==> config.mk <==
export PLATFORM = ihp-sg13g2
export DESIGN_NAME = del_3_serial
export DESIGN_NICKNAME = d
export VERILOG_FILES = /design/src/rtl/del_3_serial.sv
export SDC_FILE = /design/constraint.sdc
export NUM_CORES = 1
export LEC_CHECK = 0
export ABC_CLOCK_PERIOD_IN_PS = 900
export BUFFER_PORTS_ARGS = -buffer_cell sg13g2_buf_1
export CAP_MARGIN = 40
export CORE_MARGIN = 22
export CORE_UTILIZATION = 55
export DETAILED_ROUTE_END_ITERATION = 10
export GPL_TIMING_DRIVEN = 0
export PLACE_DENSITY = 0.79
export SKIP_CTS_REPAIR_TIMING = 1
export SKIP_LAST_GASP = 1
export SYNTH_ARGS = -nofsm -noshare
export SYNTH_HDL_FRONTEND = slang
export SYNTH_SLANG_ARGS = --single-unit
==> constraint.sdc <==
create_clock -name clk -period 0.9 [get_ports clk]
set_input_delay 0.135 -clock clk [delete_from_list [all_inputs] [get_ports clk]]
set_output_delay 0.135 -clock clk [all_outputs]
set_load 0.01 [all_outputs]
==> src/rtl/del_3_serial.sv <==
// Bit-serial word assembler with running mod-3 remainder FSM (MSB first).
// Optional reference cross-check of each word's remainder: DEL3_SERIAL_CHECK_EN.
module del_3_serial #(
   parameter int DATA_W = 8
) (
   input  logic              clk,
   input  logic              rst,
   input  logic              bit_in,
   input  logic              bit_valid,
   input  logic              sync,
   output logic [DATA_W-1:0] data_out,
   output logic              data_valid,
   output logic [1:0]        rem,
   output logic              divisibility,
   output logic              busy,
   output logic              chk_err
);

   localparam int CW = $clog2(DATA_W);
   localparam logic [CW-1:0] LAST = CW'(DATA_W - 1);

   typedef enum logic [1:0] {R0 = 2'd0, R1 = 2'd1, R2 = 2'd2} rem_state_t;

   rem_state_t        state, state_nxt, base_st, step_st;
   logic [CW-1:0]     cnt, cnt_nxt, base_cnt;
   logic [DATA_W-1:0] sr, sr_nxt;
   logic              done;

   always_ff @(posedge clk) begin
      if (rst) begin
         state <= R0;
         cnt   <= '0;
         sr    <= '0;
      end else begin
         state <= state_nxt;
         cnt   <= cnt_nxt;
         sr    <= sr_nxt;
      end
   end

   // sync restarts alignment, and a bit in the same cycle becomes bit 0
   always_comb begin
      base_st   = sync ? R0 : state;
      base_cnt  = sync ? '0 : cnt;
      state_nxt = base_st;
      cnt_nxt   = base_cnt;
      sr_nxt    = sr;
      done      = 1'b0;
      case (base_st)
         R0:      step_st = bit_in ? R1 : R0;
         R1:      step_st = bit_in ? R0 : R2;
         R2:      step_st = bit_in ? R2 : R1;
         default: step_st = R0;
      endcase
      if (bit_valid) begin
         sr_nxt = {sr[DATA_W-2:0], bit_in};
         if (base_cnt == LAST) begin
            done      = 1'b1;
            cnt_nxt   = '0;
            state_nxt = R0;
         end else begin
            cnt_nxt   = base_cnt + CW'(1);
            state_nxt = step_st;
         end
      end
   end

   always_ff @(posedge clk) begin
      if (rst) begin
         data_out     <= '0;
         rem          <= 2'd0;
         divisibility <= 1'b1;
         data_valid   <= 1'b0;
      end else begin
         data_valid <= done;
         if (done) begin
            data_out     <= sr_nxt;
            rem          <= step_st;
            divisibility <= (step_st == R0);
         end
      end
   end

   assign busy = (cnt != '0);

`ifdef DEL3_SERIAL_CHECK_EN
   logic [1:0] ref_rem;
   assign ref_rem = 2'(data_out % DATA_W'(3));

   always_ff @(posedge clk) begin
      if (rst)
         chk_err <= 1'b0;
      else if (data_valid && (ref_rem != rem))
         chk_err <= 1'b1;
   end
`else
   assign chk_err = 1'b0;
`endif

endmodule
; ---- Yosys cells after proc, flatten, opt, wreduce, memory -nomap -nowiden
; Cells that the tools add are included.
[totals]
reg_bits = 25
latchBits = 0
output_inout_bits = 14
input_bits = 5
elab_cells = 27
memories = 0
ramBits = 0
mem_bits_ro = 0
[op_classes]
muxes = 13
div_mod_pow = 0
order_cmp = 0
multipliers = 0
n_reduce_logical = 3
n_eq_ne = 3
shift = 0
bitwise_logic = 0
n_addsub = 1
[op_table]
columns = op, n
row1 = 2-bit two-way mux, 5
row2 = 3-bit two-way mux, 3
row3 = 8-bit two-way mux, 1
row4 = 2-bit case mux with 3 select lines, 1
row5 = 2-bit zero test, 2
row6 = "3-bit by 1-bit adder with 3-bit output, second input constant", 1
row7 = "3-bit == test, second input constant", 1
row8 = 1-bit two-way mux, 3
row9 = 3-bit nonzero test, 1
row10 = "2-bit by 1-bit == test with 1-bit output, second input constant", 1
row11 = "2-bit == test, second input constant", 1

; ---- Longest topological paths before layout
; Gate-level depths: netlist of the first run.
[logic_depth]
ltp_word = 5
ltp_mapped = 5
mapped_depth_nobuf = 3

; ---- Least setup slack after synthesis of the first run
; No wires, ideal clock.
[synth_path]
path_type = reg-to-reg
start = register cnt[0]
end = register rem[0]
setup_time_ns = 0.126
synth_period_minus_slack_ns = 0.776
path_buffers = 1
stages_incl_launch_ff = 5
arrival_ns = 0.650
slack_ns = 0.124
required_ns = 0.774
cell_sequence = dfrbpq_1 > and3_1 > buf_8 > nand4_1 > a21oi_1
[synth_between]
elab_chain_len = 4
[synth_lines]
columns = element, line
row1 = start: declaration, 25  ; logic [CW-1:0] cnt, cnt_nxt, base_cnt;
row2 = start signal: assignment, 36  ; cnt <= cnt_nxt;
row3 = 3-bit two-way mux, 44  ; base_cnt = sync ? '0 : cnt;
row4 = 3-bit == test, 57  ; if (base_cnt == LAST) begin
row5 = 1-bit two-way mux, 57
row6 = 1-bit two-way mux, 55  ; if (bit_valid) begin
row7 = end signal: assignment, 78  ; rem <= step_st;
row8 = end: declaration, 13  ; output logic [1:0] rem,
; Every way passes these cells.
; A chain may end at the register's enable or synchronous reset.

; ---- Worst setup path in the final report of the first run
[layout_path]
start = register cnt[0]
end = register rem[1]
; Same word-level chain as after synthesis.

==> metrics.md, run 1 <==
| Metric | Value |
|---|---|
| Non-Filler Instances | 185 |
| CP startpoint | cnt[0] |
| Mapped Area | 2190 um^2 |
| CP bufs+invs | 2 |
| Tcrit/Tclk final | 0.944 |
| Worst setup SP type | flop |
| Vias/cell | 5.42 |
| Final setup fails | 0 |
| Final WS setup | 0.0503 ns |
| Die Width | 107 um |
| Synth cell types | 28 |
| Largest net degree at the start of global routing | 9 |
| Layout Nets | between 150 and 200 |
| Cell taking the most area after synthesis | dfrbpq_1 |
| Reg2Reg Launch Point | cnt[0] |
| Hold WC Path Type | in -> reg |
| Placed cells | 173 |
| Site Rows | 16 |
| Initial Util | 0.576 |
| Core Box Area | between 3000 and 4000 um^2 |
| First-pass GRT wire length | 5670 um |
| Total number of yosys warnings | 1 |
| Worst r2r path cells | 5 |
| Register bit count reported by yosys | 24 |
| Top post-synthesis cells by area | dfrbpq_1, a21oi_1, o21ai_1, nand3_1, nand2_1 |
| DR pass1 iterations | 4 |
| Max clock buf depth | 2 |
| Fin crit period | ~0.85 ns |
| CP Max Fanout | 8 |
| Total global-route track usage | 0.0460 |
| Slew @ Worst Pin | around 0.2 ns |
| Worst Setup EP | rem[1] |
| Root buf cell | buf_2 |
| CTS tree | built |
| Synthesized instance count | approximately 130 |
| Hold_ws | 0.162 ns |
| IO Pins | 19 |
| Crit path required time | 0.98 ns |
| Crit path DAT | 0.93 ns |
| Vias in the first global route | 987 |
| Clk_skew | 0.00485 ns |
| CTS Buf Count | 5 |
| Diodes inserted | 0 |
| CP Capture Type | flop |
| Initial antenna violation count | 0 |
| 1st-iter DRT viols | 59 |
| Fin. max-slew vios | 0 |
| Max Fclk | 1180 MHz |
| Port Buf Inserts | 15 |
| Ys flop type | dfrbpq_1 |
| Die height | 107 um |
| Max-fanout violation count | 0 |
| RSZ-0062 raised after global routing | true |
| Worst rel slew slack | 0.919 |
| Routed Antenna Nets | 0 |
| Crit path max-delay cell type | dfrbpq_2 |
| Worst vdd ir | 7.89 mV |
| Most common cell in the netlist | dfrbpq_1 |
| PnR Total Power | roughly 1900 uW |
| Crit-path leading delay family | flip-flops |
| Top post-synthesis cells by count | dfrbpq_1, a21oi_1, nand2_1, o21ai_1, nand3_1 |
| Tap Count | 0 |
| Lkg Pwr | 0.0839 uW |
| Worst-path cell chain | nand3_1 > buf_2 > buf_4 > nor3_2 > a21o_1 |
| Stages on the worst setup path | 5 |
| Final Hold Vio Count | 0 |
| Sequential share of the synthesized area | 0.536 |
| DPL Wire Length | 2820 um |
| Top cell type's share of synthesized area | 0.536 |
| Syn Area/Cell | 17.4 um^2 |
| Detailed Route WL | 3720 um |
| Pwr per Cell Area | 699 nW/um^2 |
| R2R Path End | rem[1] |
| Routed vias | 1003 |
| CTS sink count | 24 |
| CTS H-tree lvls | 2 |
| Maxcap violations | 0 |
| Slowest stage delay, CP | 0.22 ns |
| WS Path Type | reg -> reg |
| Share of cells above drive strength 1 | 0.135 |
| Die area | around 11000 um^2 |
| Reg2reg setup slack | 0.05 ns |
| Area growth syn-to-layout | 21.9% |
| Clock transition at the registers of the reported paths | 0.07 ns |
| Avg WL per Cell | 20.1 um |
| Grt total ovfl | 0 |
| Worst-Skew Late Latency | roughly 0.19 ns |
| Status | complete, no violations |
| DP Worst Slack | -0.232 ns |
| DRC violations left | 0 |
| GPL Wtd Cong | 0.455 |
where the power goes:
part | switching (uW) | internal, uW
logic | 57.8 | 46.8
clock network | 205 | 111
registers | 8.45 | 1440
worst min path at each step:
stage                      startpoint          end  slack (ns)  cells past startpoint
after CTS                         rst   data_valid        0.10                      2
after detailed placement  data_out[2]  data_out[2]        0.30                      2
final                            sync     state[0]        0.16                      3
after global routing             sync     state[0]        0.16                      3
after floorplan                bit_in  data_out[0]        0.24                      2
after global placement           sync       cnt[2]        0.27                      2
routing by layer:
layer	track usage	part of all wire	wire length [um]	vias up
Metal5	0	0	0	-
Metal4	0	0.030	110	0
Metal3	0.0708	0.44	1620	19
Metal2	0.120	0.53	1990	445
Metal1	-	-	-	539
sequential cells by signal (all words and copies together), names as in the netlist:
register,cells
cnt,3
data_out,8
data_valid,1
divisibility,1
rem,2
sr,7
state,2
tightest hold or removal path: cells and delay by family:
family / cells / cell delay [ns]
buffers and inverters: 1 / 0.06
AOI/OAI and AO/OA: 2 / 0.13
cells in the final DEF (no fill, tap or decap):
cell and count:
a21o_1 1, a21oi_1 19, a22oi_1 4, and2_1 1, and3_2 1, buf_1 29
buf_2 9, buf_4 5, buf_8 4, dfrbpq_1 21, dfrbpq_2 3, inv_1 1
mux2_1 1, nand2_1 11, nand2b_1 8, nand2b_2 1, nand3_1 9, nand4_1 1
nor2_1 3, nor2b_1 5, nor2b_2 1, nor3_1 3, nor3_2 1, o21ai_1 11
or2_1 1, or3_1 1, tiehi 24, tielo 1, xnor2_1 3, xor2_1 2
final cells by class:
| class | count | area, um^2 |
|---|---|---|
| Sequential cell | 24 | 1180 |
| Fill cell | 183 | 1130 |
| Tie cell | 25 | 181 |
| Clock buffer | 5 | 45.4 |
| Timing Repair Buffer | 32 | 274 |
| Inverter | 1 | 5.44 |
| Buffer | 10 | 140 |
| Multi-Input combinational cell | 88 | 846 |
kinds of logic after synthesis:
| kind of cell | count (synthesis) | synth area share |
|---|---|---|
| XOR/XNOR | 5 | 0.0331 |
| AND/OR/NAND/NOR | 47 | 0.193 |
| AO/OA/AOI/OAI | 35 | 0.150 |
| buffers and inverters | 12 | 0.0729 |
| other | 2 | 0.00662 |
| multiplexers | 1 | 0.00828 |
| flip-flops | 24 | 0.536 |
per-stage QoR:
step	utilization	instance area, um^2	setup TNS [ns]
finish	0.703	2670	0
global route	0.703	2670	-0.0271
CTS	0.678	2580	-1.19
detailed placement	0.666	2530	-2.81
global placement	0.649	2470	0
floorplan	-	2360	0
(Power assumes the default switching activity.)
==> run 2, diff against run 1 <==
--- a/config.mk
+++ b/config.mk
@@ -12,7 +12,7 @@
 export CORE_UTILIZATION = 55
 export DETAILED_ROUTE_END_ITERATION = 10
 export GPL_TIMING_DRIVEN = 0
-export PLACE_DENSITY = 0.79
+export PLACE_DENSITY_LB_ADDON = 0.25
 export SKIP_CTS_REPAIR_TIMING = 1
 export SKIP_LAST_GASP = 1
 export SYNTH_ARGS = -nofsm -noshare
==> run 2 against run 1 <==
Combinational power about the same. First-iteration DRC count is 1.7% higher. Clock power rose by 3%. Sequential share of layout area decreased by 0.27 points. Hold slack lost 0.0081 ns. Critical path depth grew 2. Largest power group unchanged. Highest routed layer unchanged.
==> metrics.md, run 2 (same netlist as run 1, synthesis figures left out) <==
| Metric | Value |
|---|---|
| DRC violations left | 0 (unchanged) |
| RSZ-0062 raised after global routing | true |
| Final Hold Vio Count | 0 (unchanged) |
| WS Path Type | in -> reg |
| Die height | 107 um (unchanged) |
| Fin crit period | 0.878 ns (+0.0284 ns) |
| CTS tree | built |
| Root buf cell | buf_2 |
| Final WS setup | 0.0219 ns (-0.0284 ns) |
| Largest net degree at the start of global routing | 9 (unchanged) |
| Min-delay src | rst |
| Initial Util | 0.576 (unchanged) |
| Lkg Pwr | 0.0821 uW (-2.2%) |
| Tcrit/Tclk final | 0.976 (+0.0316) |
| DPL Wire Length | 2910 um (+3.2%) |
| First-pass GRT wire length | 5910 um (+4.3%) |
| Routed Antenna Nets | 0 (unchanged) |
| Worst r2r path cells | 5 (unchanged) |
| Slowest stage delay, CP | 0.18 ns (-0.04 ns) |
| CP Max Fanout | 8 (unchanged) |
| Pwr per Cell Area | 699 nW/um^2 (about the same) |
| CP Capture Type | flop |
| PnR Total Power | 1880 uW (+0.62%) |
| Initial antenna violation count | 0 (unchanged) |
| IO Pins | 19 (unchanged) |
| CTS H-tree lvls | 2 (unchanged) |
| Max reg flops | 8 (unchanged) |
| Maxcap violations | 0 (unchanged) |
| CP most frequent cell | buf_8 |
| Fillers | 188 (+2.7%) |
| Biggest registers after layout | data_out x8, sr x7, cnt x3 |
| WHS Endpoint | data_valid |
| Diodes inserted | 0 (unchanged) |
| Grt total ovfl | 0 (unchanged) |
| Most common cell after layout, fill and taps aside | buf_1 |
| CTS sink count | 24 (unchanged) |
| Most flops, register | data_out |
| Die area | 11500 um^2 (unchanged) |
| Avg WL per Cell | 20.2 um (+0.33%) |
| 1st-iter DRT viols | 60 (+1.7%) |
| Crit path DAT | 0.96 ns (+0.03 ns) |
| Crit path max-delay cell type | nand2b_2 |
| Detailed Route WL | 3800 um (+2.0%) |
| Vias in the first global route | 1046 (+6.0%) |
| Hold-critical path depth | 3 (unchanged) |
| Worst setup SP type | input port |
| Setup_tns | 0 ns (unchanged) |
| Placed cells | 173 (unchanged) |
| Hold WC Path Type | in -> reg |
| Layout Nets | 195 (+1.6%) |
| Reg2reg setup slack | 0.03 ns (-0.02 ns) |
| Commonest cells after routing, fill and taps aside | buf_1, tiehi, dfrbpq_1, a21oi_1 |
| Hold_ws | 0.154 ns (-0.00809 ns) |
| Fin. max-slew vios | 0 (unchanged) |
| Worst-path cell chain | buf_8 > buf_1 > nand2b_2 > buf_8 > buf_2 > o21ai_1 > a22oi_1 |
| Status | complete, no violations |
| Multi-input combinational cell area | 846 um^2 (unchanged) |
| Crit path required time | 0.98 ns (about the same) |
| Register Area | 1180 um^2 (unchanged) |
| DR pass1 iterations | 4 (unchanged) |
| Non-Filler Instances | 188 (+1.6%) |
| Area growth syn-to-layout | 22.7% |
| Port Buf Inserts | 15 (unchanged) |
| DP Worst Slack | -0.226 ns (+0.00632 ns) |
| Max clock buf depth | 2 (unchanged) |
| Worst-Skew Late Latency | 0.20 ns (about the same) |
| Share of cells above drive strength 1 | 0.122 (-0.0128) |
| Worst vdd ir | 5.51 mV (-30%) |
| R2R Path End | state[0] |
| Max-fanout violation count | 0 (unchanged) |
| Clk_skew | 0.00975 ns (+0.00490 ns) |
| CTS Buf Count | 5 (unchanged) |
| Vias/cell | 5.41 (-0.22%) |
| Reg2Reg Launch Point | cnt[2] |
| Core Box Area | 3800 um^2 (unchanged) |
| Tap Count | 0 (unchanged) |
| Routed vias | 1017 (+1.4%) |
| Site Rows | 16 (unchanged) |
| Clock transition at the registers of the reported paths | 0.07 ns (about the same) |
| Final setup fails | 0 (unchanged) |
| Worst rel slew slack | 0.924 (+0.00563) |
| Max Fclk | 1140 MHz (-3.2%) |
| Total global-route track usage | 0.0485 (+0.00254) |
| GPL Wtd Cong | 0.470 (+3.1%) |
| Die Width | 107 um (unchanged) |
| Slew @ Worst Pin | 0.190 ns (-0.0141 ns) |
## run 2: cell types whose count changed in the layout (fill, tap and decap cells not counted), sizes merged
cell and change:
buf +3
## run 2: worst max-delay path, delay by kind of cell
| family | cells | cell delay (ns) |
|---|---|---|
| AO/OA/AOI/OAI | 2 | 0.24 |
| buffers and inverters | 4 | 0.42 |
| AND/OR/NAND/NOR | 1 | 0.18 |
## run 2: per-layer routing
layer / global-route usage / share of wire / wire length [um]
Metal2: 0.124 / 0.54 / 2060
Metal3: 0.0767 / 0.44 / 1650
Metal4: 0 / 0.022 / 83
Metal5: 0 / 0 / 0
## run 2: layout make-up
type,instances,area share
tie,25,0.0675
timing repair buffer,36,0.117
clock buffer,5,0.0169
sequential,24,0.439
buffer,9,0.0432
inverter,1,0.00202
multi-input combinational,88,0.314
## run 2: worst max path at each step
stage | startpoint | end | slack (ns) | cells past startpoint
after floorplan | cnt[0] | rem[0] | 0.12 | 4
after global placement | bit_valid | rem[0] | 0.03 | 5
after detailed placement | sync | state[0] | -0.23 | 7
after CTS | cnt[0] | rem[0] | -0.19 | 5
after global routing | cnt[1] | data_out[4] | -0.02 | 6
final | sync | state[0] | 0.02 | 7
## run 2: stage by stage
stage	instance area [um^2]	utilization
2_1_floorplan	2360	-
3_3_place_gp	2470	0.649
3_5_place_dp	2530	0.666
4_1_cts	2580	0.678
5_1_grt	2690	0.707
6_report	2690	0.707
## run 2: power breakdown
part	switching, uW	internal (uW)
clock	216	111
combinational	58.9	47.2
sequential	8.31	1440
==> run 3, diff against run 2 <==
--- a/config.mk
+++ b/config.mk
@@ -5,11 +5,11 @@
 export SDC_FILE = /design/constraint.sdc
 export NUM_CORES = 1
 export LEC_CHECK = 0
-export ABC_CLOCK_PERIOD_IN_PS = 900
+export ABC_CLOCK_PERIOD_IN_PS = 800
 export BUFFER_PORTS_ARGS = -buffer_cell sg13g2_buf_1
 export CAP_MARGIN = 40
 export CORE_MARGIN = 22
-export CORE_UTILIZATION = 55
+export CORE_UTILIZATION = 50
 export DETAILED_ROUTE_END_ITERATION = 10
 export GPL_TIMING_DRIVEN = 0
 export PLACE_DENSITY_LB_ADDON = 0.25
==> constraint.sdc (replaced) <==
create_clock -name clk -period 0.8 [get_ports clk]
set_input_delay 0.12 -clock clk [delete_from_list [all_inputs] [get_ports clk]]
set_output_delay 0.12 -clock clk [all_outputs]
set_load 0.01 [all_outputs]
==> run 3 against run 2 <==
The run now ends with negative setup slack unresolved. Cell area is 6.0% higher. Clock-buffer cell count is the same. Clock power up 11%. Largest cell class unchanged. Largest power group unchanged. Highest routed layer is now Metal5.
==> metrics.md, run 3 (same netlist as run 1, synthesis figures left out) <==
| Metric | Value |
|---|---|
| IO Pins | 19 (unchanged) |
| CP bufs+invs | 2 (-2) |
| 1st-iter DRT viols | 63 (+5.0%) |
| Max clock buf depth | 2 (unchanged) |
| Hold WC Path Type | in -> reg |
| GPL Wtd Cong | 0.515 (+9.6%) |
| Crit path required time | 0.89 ns (-0.09 ns) |
| Fin. max-slew vios | 0 (unchanged) |
| Initial Util | 0.519 (-0.0577) |
| Tcrit/Tclk final | 1.09 |
| DRC violations left | 0 (unchanged) |
| Crit path max-delay cell type | dfrbpq_2 |
| Final Hold Vio Count | 0 (unchanged) |
| PnR Total Power | 2120 uW (+13%) |
| Status | finished, violations left |
| Diodes inserted | 0 (unchanged) |
| Metal4 wire length | 72 um (-13%) |
| Maxcap violations | 0 (unchanged) |
| Vias in the first global route | 1012 (-3.3%) |
| Slew @ Worst Pin | 0.201 ns (+0.0106 ns) |
| Site Rows | 17 (+1) |
| Port Buf Inserts | 15 (unchanged) |
| Clk_skew | 0.00310 ns (-0.00664 ns) |
| DP Worst Slack | -0.328 ns (-0.102 ns) |
| Crit-path leading delay family | simple AND/OR/NAND/NOR gates |
| Slowest stage delay, CP | 0.21 ns (+0.03 ns) |
| Detailed Route WL | 3930 um (+3.6%) |
| Share of cells above drive strength 1 | 0.152 (+0.0299) |
| Biggest registers after layout | data_out x8, sr x7, cnt x3 |
| Routed Antenna Nets | 0 (unchanged) |
| Violated checks | negative setup slack |
| CTS sink count | 24 (unchanged) |
| CP Max Fanout | 8 (unchanged) |
| CP Capture Type | flop |
| Finished Core Util | 0.675 (-0.0325) |
| Avg WL per Cell | 20.0 um (-1.1%) |
| Worst-path cell chain | nand3_1 > buf_2 > buf_8 > nor3_2 > a21o_1 |
| Lkg Pwr | 0.104 uW (+27%) |
| Largest net degree at the start of global routing | 9 (unchanged) |
| Total global-route track usage | 0.0457 (-0.00279) |
| Most common cell after layout, fill and taps aside | buf_1 |
| Core Box Area | 4230 um^2 (+11%) |
| Worst-Skew Late Latency | 0.20 ns (about the same) |
| Die Width | 110 um (+2.9%) |
| Die height | 110 um (+2.9%) |
| Layout Nets | 204 (+4.6%) |
| Tap Count | 0 (unchanged) |
| Placed cells | 173 (unchanged) |
| CTS Buf Count | 5 (unchanged) |
| Final setup fails | 12 (+12) |
| DPL Wire Length | 2900 um (-0.30%) |
| Die area | 12100 um^2 (+5.8%) |
| Metal3 wire length | 1660 um (+0.36%) |
| Area growth syn-to-layout | 30.0% |
| Root buf cell | buf_2 |
| Worst rel slew slack | 0.920 (-0.00421) |
| Non-Filler Instances | 197 (+4.8%) |
| WS Path Type | reg -> reg |
| CTS H-tree lvls | 2 (unchanged) |
| Max-fanout violation count | 0 (unchanged) |
| DR pass1 iterations | 4 (unchanged) |
| Grt total ovfl | 0 (unchanged) |
| Setup_tns | -0.356 ns (-0.356 ns) |
| Clock transition at the registers of the reported paths | 0.07 ns (about the same) |
| Worst setup SP type | flop |
| RSZ-0062 raised after global routing | true |
| Routed vias | 1029 (+1.2%) |
| Max Fclk | roughly 1200 MHz |
| Worst vdd ir | 11.0 mV (+100%) |
| WL Metal2 | 2190 um (+6.1%) |
| Max reg flops | 8 (unchanged) |
| Vias/cell | 5.22 (-3.4%) |
| Crit path DAT | 0.96 ns (about the same) |
| Commonest cells after routing, fill and taps aside | buf_1, tiehi, dfrbpq_1, a21oi_1, buf_2 |
| Final WS setup | -0.0690 ns (-0.0909 ns) |
| First-pass GRT wire length | 6180 um (+4.5%) |
| Pwr per Cell Area | 743 nW/um^2 (+6.3%) |
| Initial antenna violation count | 0 (unchanged) |
| Fin crit period | 0.869 ns |
| CTS tree | built |
| Most flops, register | data_out |
## run 3: area by class of cell
| type | instances | area [um^2] |
|---|---|---|
| Inverter | 1 | 5.44 |
| Multi-Input combinational cell | 88 | 853 |
| Timing Repair Buffer | 44 | 445 |
| Clock buffer | 5 | 45.4 |
| Buffer | 10 | 140 |
| Tie cell | 25 | 181 |
| Fill cell | 200 | 1380 |
| Sequential cell | 24 | 1180 |
## run 3: worst paths after layout
path	cells past startpoint	end	slack (ns)	startpoint
max reg2reg	5	rem[1]	-0.07	cnt[1]
min	3	data_valid	0.15	rst
max	5	rem[1]	-0.07	cnt[1]
min reg2reg	2	data_out[1]	0.31	data_out[1]
## run 3: worst reg2reg max path: cells and delay by family (launching register included)
kind	cells	stage delay, ns
flip-flops	1	0.21
buffers and inverters	2	0.18
AND/OR/NAND/NOR	2	0.22
AO/OA/AOI/OAI	1	0.13
## run 3: power by group
part / switching [uW] / internal (uW)
registers: 8.91 / 1620
clock network: 239 / 125
logic: 68.8 / 57.8
## run 3: per-layer routing
| metal | up-vias | part of all wire | GRT usage |
|---|---|---|---|
| Metal1 | 568 | - | - |
| Metal2 | 441 | 0.56 | 0.116 |
| Metal3 | 18 | 0.42 | 0.0723 |
| Metal4 | 2 | 0.018 | 0 |
| Metal5 | - | 0.0041 | 0 |
## run 3: metrics by stage
stage          instance area, um^2  hold WS [ns]
2_1_floorplan                 2360         0.229
3_3_place_gp                  2470         0.259
3_5_place_dp                  2530         0.294
4_1_cts                       2580        0.0949
5_1_grt                       2850         0.139
6_report                      2850         0.149
